$ cat config.mk
export PLATFORM = ihp-sg13g2
export DESIGN_NAME = button_debounce_array_flat
export DESIGN_NICKNAME = d
export VERILOG_FILES = /design/src/rtl/button_debounce_array_pkg.sv /design/src/rtl/button_debounce_array_if.sv /design/src/rtl/button_debounce_array_channel.sv /design/src/rtl/button_debounce_array.sv /design/src/flat_wrapper.sv
export SDC_FILE = /design/constraint.sdc
export NUM_CORES = 1
export LEC_CHECK = 0
export ABC_AREA = 1
export BUFFER_PORTS_ARGS = -buffer_cell sg13g2_buf_2
export CORE_ASPECT_RATIO = 0.6
export CORE_UTILIZATION = 55
export DETAILED_ROUTE_END_ITERATION = 12
export PLACE_DENSITY = 0.72
export SLEW_MARGIN = 20
export SYNTH_ARGS = -nofsm -noshare
export SYNTH_HDL_FRONTEND = slang
export SYNTH_SLANG_ARGS = --single-unit
$ cat constraint.sdc
create_clock -name i_Clock -period 2.7 [get_ports i_Clock]
set_input_delay 0.81 -clock i_Clock [delete_from_list [all_inputs] [get_ports i_Clock]]
set_output_delay 0.81 -clock i_Clock [all_outputs]
set_load 0.05 [all_outputs]
$ cat src/rtl/button_debounce_array_pkg.sv
// Shared constants for the front-panel button debouncer.
// Package button_pkg: default timing windows and the idle (released) level.
package button_pkg;

    localparam int unsigned BTN_STABLE_CYCLES_DEF = 200000;
    localparam int unsigned BTN_LONG_CYCLES_DEF   = 10000000;
    localparam logic        BTN_RELEASED          = 1'b1;

endpackage

$ cat src/rtl/button_debounce_array_if.sv
// Button bundle between the raw pins/consumer and the debouncer array.
// master: drives raw buttons, consumes events. slave: the debouncer.
interface button_debounce_array_if #(
    parameter int unsigned N_CH = 4
);

    logic [N_CH-1:0] i_Btn;
    logic [N_CH-1:0] o_Level;
    logic [N_CH-1:0] o_Press;
    logic [N_CH-1:0] o_Release;
    logic [N_CH-1:0] o_Long;

    modport master (
        output i_Btn,
        input  o_Level,
        input  o_Press,
        input  o_Release,
        input  o_Long
    );

    modport slave (
        input  i_Btn,
        output o_Level,
        output o_Press,
        output o_Release,
        output o_Long
    );

endinterface

$ cat src/rtl/button_debounce_array_channel.sv
// One debounced button channel: 2-flop synchroniser, stability window,
// debounced level, registered press/release pulses.
// Optional long-press one-shot built when BUTTON_LONG_PRESS_EN is defined;
// otherwise o_Long is tied low and LONG_CYCLES is ignored.
module button_debounce_channel
    import button_pkg::*;
#(
    parameter int unsigned STABLE_CYCLES = BTN_STABLE_CYCLES_DEF,
    parameter int unsigned LONG_CYCLES   = BTN_LONG_CYCLES_DEF
) (
    input  logic i_Clock,
    input  logic i_Rst,
    input  logic i_Btn,
    output logic o_Level,
    output logic o_Press,
    output logic o_Release,
    output logic o_Long
);

    localparam int unsigned     CNT_W   = $clog2(STABLE_CYCLES + 1);
    localparam logic [CNT_W-1:0] CNT_MAX = CNT_W'(STABLE_CYCLES);
    localparam logic [CNT_W-1:0] CNT_HIT = CNT_W'(STABLE_CYCLES - 1);

    logic             q1;
    logic             q2;
    logic             s_d;
    logic             lvl;
    logic             lvl_d;
    logic             lvl_next;
    logic [CNT_W-1:0] cnt;
    logic [CNT_W-1:0] cnt_next;

    // Synchronise the asynchronous pin into the clock domain.
    always_ff @(posedge i_Clock) begin
        if (i_Rst) begin
            q1 <= BTN_RELEASED;
            q2 <= BTN_RELEASED;
        end else begin
            q1 <= i_Btn;
            q2 <= q1;
        end
    end

    // Stability window: restart on any change, accept the sample once it has held.
    always_comb begin
        cnt_next = cnt;
        lvl_next = lvl;
        if (q2 != s_d) begin
            cnt_next = '0;
        end else begin
            if (cnt != CNT_MAX) begin
                cnt_next = cnt + CNT_W'(1);
            end
            if (cnt == CNT_HIT) begin
                lvl_next = q2;
            end
        end
    end

    // Window state, debounced level and edge pulses (pulses trail the level by one edge).
    always_ff @(posedge i_Clock) begin
        if (i_Rst) begin
            s_d       <= BTN_RELEASED;
            cnt       <= '0;
            lvl       <= BTN_RELEASED;
            lvl_d     <= BTN_RELEASED;
            o_Press   <= 1'b0;
            o_Release <= 1'b0;
        end else begin
            s_d       <= q2;
            cnt       <= cnt_next;
            lvl       <= lvl_next;
            lvl_d     <= lvl;
            o_Press   <= lvl_d & ~lvl;
            o_Release <= ~lvl_d & lvl;
        end
    end

    assign o_Level = lvl;

`ifdef BUTTON_LONG_PRESS_EN
    localparam int unsigned       LCNT_W   = $clog2(LONG_CYCLES + 1);
    localparam logic [LCNT_W-1:0] LCNT_MAX = LCNT_W'(LONG_CYCLES);
    localparam logic [LCNT_W-1:0] LCNT_HIT = LCNT_W'(LONG_CYCLES - 1);

    logic [LCNT_W-1:0] lcnt;
    logic              long_hit;

    // Hold timer; saturation keeps the one-shot to a single pulse per press.
    always_ff @(posedge i_Clock) begin
        if (i_Rst) begin
            lcnt     <= '0;
            long_hit <= 1'b0;
            o_Long   <= 1'b0;
        end else begin
            if (lvl) begin
                lcnt <= '0;
            end else if (lcnt != LCNT_MAX) begin
                lcnt <= lcnt + LCNT_W'(1);
            end
            long_hit <= ~lvl & (lcnt == LCNT_HIT);
            o_Long   <= long_hit;
        end
    end
`else
    assign o_Long = 1'b0;
`endif

endmodule

$ cat src/rtl/button_debounce_array.sv
// Multi-channel push-button debouncer: N_CH independent channels.
// Long-press detection is built only when BUTTON_LONG_PRESS_EN is defined.
module button_debounce_array
    import button_pkg::*;
#(
    parameter int unsigned N_CH          = 4,
    parameter int unsigned STABLE_CYCLES = BTN_STABLE_CYCLES_DEF,
    parameter int unsigned LONG_CYCLES   = BTN_LONG_CYCLES_DEF
) (
    input  logic                    i_Clock,
    input  logic                    i_Rst,
    button_debounce_array_if.slave  bus
);

    for (genvar ch = 0; ch < N_CH; ch++) begin : g_ch
        button_debounce_channel #(
            .STABLE_CYCLES (STABLE_CYCLES),
            .LONG_CYCLES   (LONG_CYCLES)
        ) u_channel (
            .i_Clock   (i_Clock),
            .i_Rst     (i_Rst),
            .i_Btn     (bus.i_Btn[ch]),
            .o_Level   (bus.o_Level[ch]),
            .o_Press   (bus.o_Press[ch]),
            .o_Release (bus.o_Release[ch]),
            .o_Long    (bus.o_Long[ch])
        );
    end

endmodule

$ cat src/flat_wrapper.sv
// flat-port wrapper written by rule: the top's interface ports become plain ports
module button_debounce_array_flat import button_pkg::*;
#(
    parameter int unsigned N_CH          = 4,
    parameter int unsigned STABLE_CYCLES = BTN_STABLE_CYCLES_DEF,
    parameter int unsigned LONG_CYCLES   = BTN_LONG_CYCLES_DEF
)
  (i_Clock, i_Rst, bus_i_Btn, bus_o_Level, bus_o_Press, bus_o_Release, bus_o_Long);
  button_debounce_array_if #(.N_CH(N_CH)) bus_i ();
  input  logic i_Clock;
  input  logic i_Rst;
  input wire logic [$bits(bus_i.i_Btn)-1:0] bus_i_Btn;
  output wire logic [$bits(bus_i.o_Level)-1:0] bus_o_Level;
  output wire logic [$bits(bus_i.o_Press)-1:0] bus_o_Press;
  output wire logic [$bits(bus_i.o_Release)-1:0] bus_o_Release;
  output wire logic [$bits(bus_i.o_Long)-1:0] bus_o_Long;
  assign bus_i.i_Btn = bus_i_Btn;
  assign bus_o_Level = bus_i.o_Level;
  assign bus_o_Press = bus_i.o_Press;
  assign bus_o_Release = bus_i.o_Release;
  assign bus_o_Long = bus_i.o_Long;
  button_debounce_array #(.N_CH(N_CH), .STABLE_CYCLES(STABLE_CYCLES), .LONG_CYCLES(LONG_CYCLES)) u_core (.i_Clock(i_Clock), .i_Rst(i_Rst), .bus(bus_i));
endmodule
* After elaboration in Yosys (flattened, before gate mapping)
Index checks and enable logic that the tools add are counted.
** Storage, ports and cells
- Output and inout bits :: 16
- Register bits :: 100
- Input port bits :: 6
- Logic and storage cells :: 76
** Operators by class
- Reduce and logical (&&, ||, !) cells :: 8
- Add/subtract/negate cells :: 4
- Eq/ne operators :: 12
- Bitwise logic cells :: 20
** Operator list (count)
- adder 18 x 1 -> 18 bit, second input constant :: 4
- equality test 18 bit, second input constant :: 4
- != test 18 bit, second input constant :: 4
- NOT 1 bit :: 12
- bitwise AND 1 bit :: 8
- AND reduction 2 bit :: 4
- OR reduction 2 bit :: 4
- != test 1 bit :: 4

* Depth between registers and ports, before layout
Gate-level depths: netlist (run 1).
- Word-level depth :: 3
- Mapped depth :: 15

* Modules after synthesis
A second synthesis (run 1) with hierarchy kept.
** Unflattened totals
- Cell total of the unflattened synthesis :: 492
- Area, all modules :: 8106.7 um^2
** Modules (own cells, without submodules)
- button_debounce_channel :: area each 2026.7 um^2, instances 4, cells an instance 123

* Worst setup path after synthesis (run 1)
Ideal clock, no wire load.
- Path kind :: input -> register
- Start point :: in i_Rst
- End point :: reg u_core.g_ch[3].u_channel.cnt[10]
- Stages :: 6
- Slack :: 0.997 ns
- Data arrival time :: 1.573 ns
- Buffers on the path :: 3
- Path through :: buf_1 -> inv_1 -> buf_1 -> nand2_1 -> buf_1 -> nor3_1
** Between the ends
- Word-level cells in the longest chain between the ends :: 1
** RTL lines
- start: declaration :: line flat_wrapper.sv:11 : input logic i_Rst;
- OR reduction 2 bit (no source line)
- end signal: assignment :: line button_debounce_array_channel.sv:71 : cnt <= cnt_next;
- end: declaration :: line button_debounce_array_channel.sv:30 : logic [CNT_W-1:0] cnt;
Every way passes these cells.
A chain may end at the register's enable or synchronous reset.

* Final worst setup path (run 1)
- Start point :: reg u_core.g_ch[2].u_channel.cnt[0]
- End point :: reg u_core.g_ch[2].u_channel.cnt[15]
** Between the ends
- Word-level cells in the longest chain between the ends :: 1
- Elaborated cells between the ends (all ways) :: 2
- Classes of those cells :: add/sub (1); eq/ne (1)
** RTL lines (line)
- start: declaration :: button_debounce_array_channel.sv:30
- start signal: assignment :: button_debounce_array_channel.sv:71
- adder 18 x 1 -> 18 bit / != test 18 bit (equally long branches) :: button_debounce_array_channel.sv:52, button_debounce_array_channel.sv:51
Several ways; a longest one is shown, not always the timed one.

==> summary.txt, run 1 <==
Run status
  • Status: complete, but fails checks
  • Failing checks: fanout limit

Timing
  • Max-fanout violation count: 1
  • Final Cycle Share: 62.7%
  • Final setup fails: 0
  • Final Hold Fails: 0
  • Slew headroom: 89.5%
  • Minimum clock period: 1.69 ns
  • Final-report max-slew violation count: 0
  • Worst-Margin Slew: 0.263 ns
  • Setup_tns: 0 ns
  • F_max: a little under 600 MHz
  • Unrepaired setup endpoints after global routing: false
  • Worst Clk Skew: between 0.009 and 0.01 ns

Synthesis
  • Flops & latches, synth: 100
  • Main synth FF type: dfrbpq_1
  • Leading area contributor after synthesis: dfrbpq_1
  • Syn_area_per_cell: 16.5 um2
  • Register area share after synthesis: approximately three fifths
  • Yosys top cell area share: between 50% and 60%
  • Synth Instances: roughly 500
  • Most area-consuming cells after synthesis: dfrbpq_1 (60%), nor2_1 (7.0%), nor3_1 (6.9%)
  • Yosys warnings: 1
  • Mapped cell area: 8200 um2
  • Post-synth cell types: 25

Global routing
  • Vias in the first global route: 3361
  • Initial antenna violation count: 0
  • Largest net degree at the start of global routing: 17
  • Global-route wire length before repair: 18.5 mm
  • Total gr overflow: 0
  • Total GRT Usage: between 6 and 7%

Clock network
  • CTS Buffer Depth: 2
  • Hold_buf cts: 0
  • Clock sink total: 100
  • H-tree depth: 4
  • Later-pin clock latency in the skew report: 0.31 ns
  • Clock transition at the registers of the reported paths: 0.03 ns
  • Post_cts resized: 0
  • Setup bufs post-CTS: 0
  • Total CTS buffers: 17
  • CTS tree: done
  • Cell chosen for the clock root: buf_8

Worst setup path
  • WP data arrival: roughly 1.9 ns
  • R2r setup slk: 1.01 ns
  • Crit path max fanout: 7
  • Required time worst endpoint: about 2.9 ns
  • Critical path launch point type: flip-flop
  • CP Class: flip-flop to flip-flop
  • Critical Path Sink Type: flip-flop

Routing
  • Wire per inst: around 17 um
  • 1st-pass router iterations: 4
  • DRC Markers: 0
  • Vias per cell: roughly 5.1
  • Post-DRT Antenna Nets: 0
  • Via count: roughly 3200
  • DR iter-0 viols: 130
  • Drt total wl: between 10 and 15 mm

Cells and area
  • Ant. Diodes: 0
  • Synth-to-Final Area Change: 19.6%
  • Layout Cells excl Fill: 630
  • Fin util: around 69%
  • Nets: 626
  • Share of cells above drive strength 1: approximately a tenth

Job
  • Max Cap Viol: 0

Die
  • Well Taps: 0
  • Initial core utilization: 57.6%
  • FP Rows: 24
  • CORE AREA: between 10000 and 15000 um2
  • Ports: 22
  • Die X: 193 um
  • Die area: 25000 um2
  • Die Height: approximately 130 um

Power and ir drop
  • PwrDens: 348 nW/um2
  • VDD IR-drop max: ~0.014 V
  • Lkg Pwr: between 300 and 400 nW

Placed design
  • IO Port Bufs: 17
  • Dpl cells: between 600 and 700
  • DP HPWL: approximately 8.3 mm
  • Final Wtd Congestion: slightly below 0.5

Hold path
  • Worst hold path class: flip-flop to flip-flop
power by group:
group	internal (mW)	switching (mW)
combinational	0.0161	0.0515
clock	0.900	0.441
sequential	1.99	0.00679
total	2.91	0.499
metal layers:
| layer | vias to the layer above | share of wire [%] | GRT usage, % | wire length, um |
|---|---|---|---|---|
| Metal5 | - | 0.13 | 0 | 14 |
| Metal1 | 1822 | - | - | - |
| Metal3 | 33 | 47 | 11.4 | 5170 |
| Metal4 | 2 | 0.94 | 0 | 104 |
| Metal2 | 1354 | 52 | 15.5 | 5710 |
synth_stat cells (2+ instances only):
library cell,n
dfrbpq_1,100
nor2_1,79
nor3_1,62
inv_1,61
nand2_1,39
buf_1,23
nand2b_1,16
o21ai_1,13
a21oi_1,12
nand3_1,12
nor4_1,12
nor2b_1,11
nand4_1,10
nor3_2,9
nand2_2,8
and2_1,7
nor2b_2,6
xnor2_1,6
nand3b_1,2
nor2_2,2
or2_1,2
state kept, by name (all words and copies together) (netlist names):
name,flops
u_core.g_ch.u_channel.lvl_d,4
u_core.g_ch.u_channel.o_Level,4
u_core.g_ch.u_channel.s_d,4
u_core.g_ch.u_channel.q2,4
u_core.g_ch.u_channel.cnt,72
u_core.g_ch.u_channel.q1,4
u_core.g_ch.u_channel.o_Release,4
u_core.g_ch.u_channel.o_Press,4
critical path, stage by stage, from the launching register on:
cell and delay, ns:
dfrbpq_1 0.20, nand2_2 0.07, nor2_2 0.10, nand3_1 0.17
nor2b_2 0.19, nand2_2 0.09, nor2b_2 0.08, nand2_2 0.07
nor2b_2 0.08, nand2_2 0.07, nor2b_2 0.10, nand2_2 0.07
nor2b_2 0.08, and2_1 0.12, nor2_1 0.04, nor2_1 0.05
layout make-up:
| cell class | count | area, um2 |
|---|---|---|
| fill | 690 | 4430 |
| inverter | 62 | 339 |
| sequential | 100 | 4900 |
| timing repair buffer | 26 | 220 |
| clock buffer | 17 | 749 |
| multi-input combinational | 309 | 2780 |
| clock inverter | 12 | 65.3 |
| tie | 104 | 755 |
worst paths after layout:
path,end,cells after the start,from
min,u_core.g_ch[1].u_channel.o_Release$_SDFF_PP0_,1,u_core.g_ch[1].u_channel.lvl_d$_SDFF_PP1_
max,u_core.g_ch[2].u_channel.cnt[15]$_SDFFE_PP0P_,15,u_core.g_ch[2].u_channel.cnt[0]$_SDFFE_PP0P_
min reg2reg,u_core.g_ch[1].u_channel.o_Release$_SDFF_PP0_,1,u_core.g_ch[1].u_channel.lvl_d$_SDFF_PP1_
max reg2reg,u_core.g_ch[2].u_channel.cnt[15]$_SDFFE_PP0P_,15,u_core.g_ch[2].u_channel.cnt[0]$_SDFFE_PP0P_
stage by stage:
stage | hold slack (ns) | worst slack (ns) | instance area [um2] | power (mW)
finish | 0.244 | 1.01 | 9810 | 3.41
global route | 0.231 | 0.767 | 9810 | 3.50
global placement | 0.254 | 0.877 | 8990 | 2.08
detailed placement | 0.248 | 0.829 | 8990 | 2.08
floorplan | 0.232 | 0.997 | 8940 | 2.07
CTS | 0.251 | 0.980 | 9810 | 3.43
cells in the final DEF, fill, tap and decap left out, drive strengths merged:
| cell | Yosys | routed |
|---|---|---|
| nor3 | 71 | 71 |
| o21ai | 13 | 13 |
| nand2 | 47 | 47 |
| nand3 | 12 | 12 |
| dfrbpq | 100 | 100 |
| or2 | 2 | 2 |
| nand2b | 16 | 16 |
| nor4 | 12 | 12 |
| inv | 62 | 74 |
| xnor2 | 6 | 6 |
| tiehi | 1 | 100 |
| nor2 | 81 | 81 |
| nand4 | 10 | 10 |
| and3 | 1 | 1 |
| nor2b | 17 | 17 |
| tielo | 1 | 4 |
| nand3b | 2 | 2 |
| buf | 23 | 43 |
| and2 | 7 | 7 |
| a21oi | 12 | 12 |
cell families (layout without fill, tap and decap cells):
| kind of cell | after synthesis | in the layout | synth area share, % |
|---|---|---|---|
| buffers and inverters | 85 | 117 | 6.18 |
| XOR/XNOR | 6 | 6 | 1.06 |
| flip-flops | 100 | 100 | 59.8 |
| other | 2 | 104 | 0.177 |
| AND/OR/NAND/NOR | 278 | 278 | 30.1 |
| AO/OA/AOI/OAI | 25 | 25 | 2.77 |
Power figures use the tool's default switching activity.
==> run 2, diff against run 1 <==
==> constraint.sdc (replaced) <==
create_clock -name i_Clock -period 1.7 [get_ports i_Clock]
set_input_delay 0.51 -clock i_Clock [delete_from_list [all_inputs] [get_ports i_Clock]]
set_output_delay 0.51 -clock i_Clock [all_outputs]
set_load 0.05 [all_outputs]
==> run 2 against run 1 <==
  * Hold slack improved by 0.0085 ns
  * Register-to-register slack worse by 0.89 ns
  * Utilization is 1.2 points higher
  * Non-clock buffer count grew 21
  * Sequential share of layout area decreased by 0.83 points
  * Clock-buffer cell count is the same
  * Setup slack worse by 0.89 ns
  * Sequential power up 59%
  * The flow still finishes with violations (fanout limit)
  * Final cell count up 3.3%
  * First-iteration DRC count is the same
==> summary.txt, run 2 (synthesis results as in run 1) <==
Run status
  • Status: complete, but fails checks
  • Failing checks: fanout limit

Timing
  • F_max: about 630 MHz
  • Worst Clk Skew: roughly 0.01 ns
  • Worst-Margin Slew: 0.223 ns
  • Final worst setup slack: about 0.12 ns
  • Setup_tns: 0 ns
  • Final Cycle Share: about 93%
  • Unrepaired setup endpoints after global routing: true
  • Final-report max-slew violation count: 0
  • Final Hold Fails: 0
  • Max-fanout violation count: 1
  • Minimum clock period: 1.58 ns
  • Slew headroom: 91.1%
  • Final setup fails: 0

Cells and area
  • Ant. Diodes: 0
  • Largest register by flop count: u_core.g_ch.u_channel.cnt
  • Share of cells above drive strength 1: 10.1%
  • Synth-to-Final Area Change: 21.6%
  • Nets: between 600 and 700
  • Max FFs per register: between 70 and 80
  • Most frequent cells in the layout: dfrbpq_1 (100), tiehi (100), nor2_1 (79), inv_1 (73), nor3_1 (62)

Clock network
  • Total CTS buffers: 17
  • Cell chosen for the clock root: buf_8
  • H-tree depth: 4
  • Clock transition at the registers of the reported paths: 0.03 ns
  • CTS Buffer Depth: 2
  • Later-pin clock latency in the skew report: around 0.30 ns
  • Clock sink total: 100
  • CTS tree: done

Global routing
  • Total GRT Usage: 6.39%
  • Initial antenna violation count: 0
  • Global-route wire length before repair: roughly 18 mm
  • Total gr overflow: 0
  • Largest net degree at the start of global routing: 17
  • Vias in the first global route: 3351

Routing
  • 1st-pass router iterations: 4
  • DRC Markers: 0
  • Post-DRT Antenna Nets: 0
  • Wire per inst: between 15 and 20 um
  • Drt total wl: between 10 and 15 mm
  • DR iter-0 viols: 130
  • Vias per cell: around 5
  • Via count: around 3300

Placed design
  • DP HPWL: 8.37 mm
  • Final Wtd Congestion: slightly below 0.5
  • IO Port Bufs: 17
  • Pre-CTS setup slack: ~0.13 ns

Hold path
  • Min-delay src: u_core.g_ch[3].u_channel.lvl_d$_SDFF_PP1_
  • Worst hold path class: flip-flop to flip-flop

Power and ir drop
  • VDD IR-drop max: about 0.0075 V
  • Pwr Total: about 5.4 mW
  • Lkg Pwr: around 320 nW
  • PwrDens: roughly 540 nW/um2

Worst setup path
  • Crit path max fanout: 4
  • Worst r2r dst: u_core.g_ch[0].u_channel.cnt[16]$_SDFFE_PP0P_
  • Critical Path Start: u_core.g_ch[0].u_channel.cnt[0]$_SDFFE_PP0P_
  • WP data arrival: 1.76 ns
  • Worst setup path end: u_core.g_ch[0].u_channel.cnt[16]$_SDFFE_PP0P_
  • R2r setup slk: ~0.12 ns
  • Critical path launch point type: flip-flop
  • Required time worst endpoint: 1.88 ns
  • Worst flop-to-flop path startpoint: u_core.g_ch[0].u_channel.cnt[0]$_SDFFE_PP0P_
  • Cell count of the worst reg-to-reg path: 13
  • CP Class: flip-flop to flip-flop
  • Critical Path Sink Type: flip-flop

Die
  • Well Taps: 0
  • Ports: 22
  • CORE AREA: ~14000 um2
  • FP Rows: 24
  • Die area: 25000 um2
  • Die Height: about 130 um
  • Initial core utilization: a little under three fifths
  • Die X: a little under 200 um

Job
  • Max Cap Viol: 0
[run 2: cell types whose count changed in the layout (fill, tap and decap cells not counted)]
cell | before | now
nand2_1 | 39 | 38
buf_1 | 9 | 27
nand2_2 | 8 | 9
and2_2 | 0 | 2
and2_1 | 7 | 5
buf_2 | 17 | 20
[run 2: per-stage QoR]
stage | hold slack, ns | cells | utilization, % | area (um2)
detailed placement | 0.247 | 604 | 63.3 | 9020
finish | 0.253 | 651 | 70.0 | 9970
global placement | 0.242 | 604 | 63.3 | 9020
floorplan | 0.232 | 598 | - | 8940
CTS | 0.247 | 633 | 69.0 | 9830
global route | 0.240 | 651 | 70.0 | 9970
[run 2: power by group]
part,switching [mW],internal (mW)
Combinational,0.0842,0.0272
Clock,0.689,1.43
Sequential,0.0115,3.16
[run 2: routing by layer]
layer / global-route usage [%] / routed length [um] / up-vias
Metal1: - / - / 1866
Metal4: 0 / 75 / 0
Metal2: 14.8 / 6000 / 1430
Metal3: 11.1 / 5100 / 16
Metal5: 0 / 0 / -
[run 2: critical path: stages (launching register included)]
cell and delay, ns:
dfrbpq_1 0.19, nand2_1 0.06, inv_2 0.05, nand3_1 0.15, nor3_2 0.17, and2_2 0.16, nand2_2 0.07, nor3_2 0.12
nand2_1 0.10, nor2_2 0.10, nand2_2 0.08, inv_1 0.08, a21oi_1 0.07, nor2_1 0.06
[run 2: layout make-up]
cell class / count / area [um2]
multi-input combinational: 309 / 2790
clock inverter: 12 / 65.3
inverter: 62 / 339
fill: 657 / 4270
timing repair buffer: 47 / 377
clock buffer: 17 / 749
tie: 104 / 755
sequential: 100 / 4900
[run 2: worst min-delay path by stage]
stage,to,slack (ns),cells after the start
2_1_floorplan,u_core.g_ch[0].u_channel.o_Release$_SDFF_PP0_,0.23,1
3_3_place_gp,u_core.g_ch[0].u_channel.o_Release$_SDFF_PP0_,0.24,1
3_5_place_dp,u_core.g_ch[0].u_channel.o_Release$_SDFF_PP0_,0.25,1
5_1_grt,u_core.g_ch[1].u_channel.q2$_SDFF_PP1_,0.24,1
4_1_cts,u_core.g_ch[2].u_channel.o_Release$_SDFF_PP0_,0.25,1
6_report,u_core.g_ch[3].u_channel.o_Release$_SDFF_PP0_,0.25,1
[run 2: repair_timing]
action,4_1_cts,5_1_grt
setup endpoints to repair,0,8
gates resized for setup,0,3
hold buffers,0,0
setup buffers,0,18
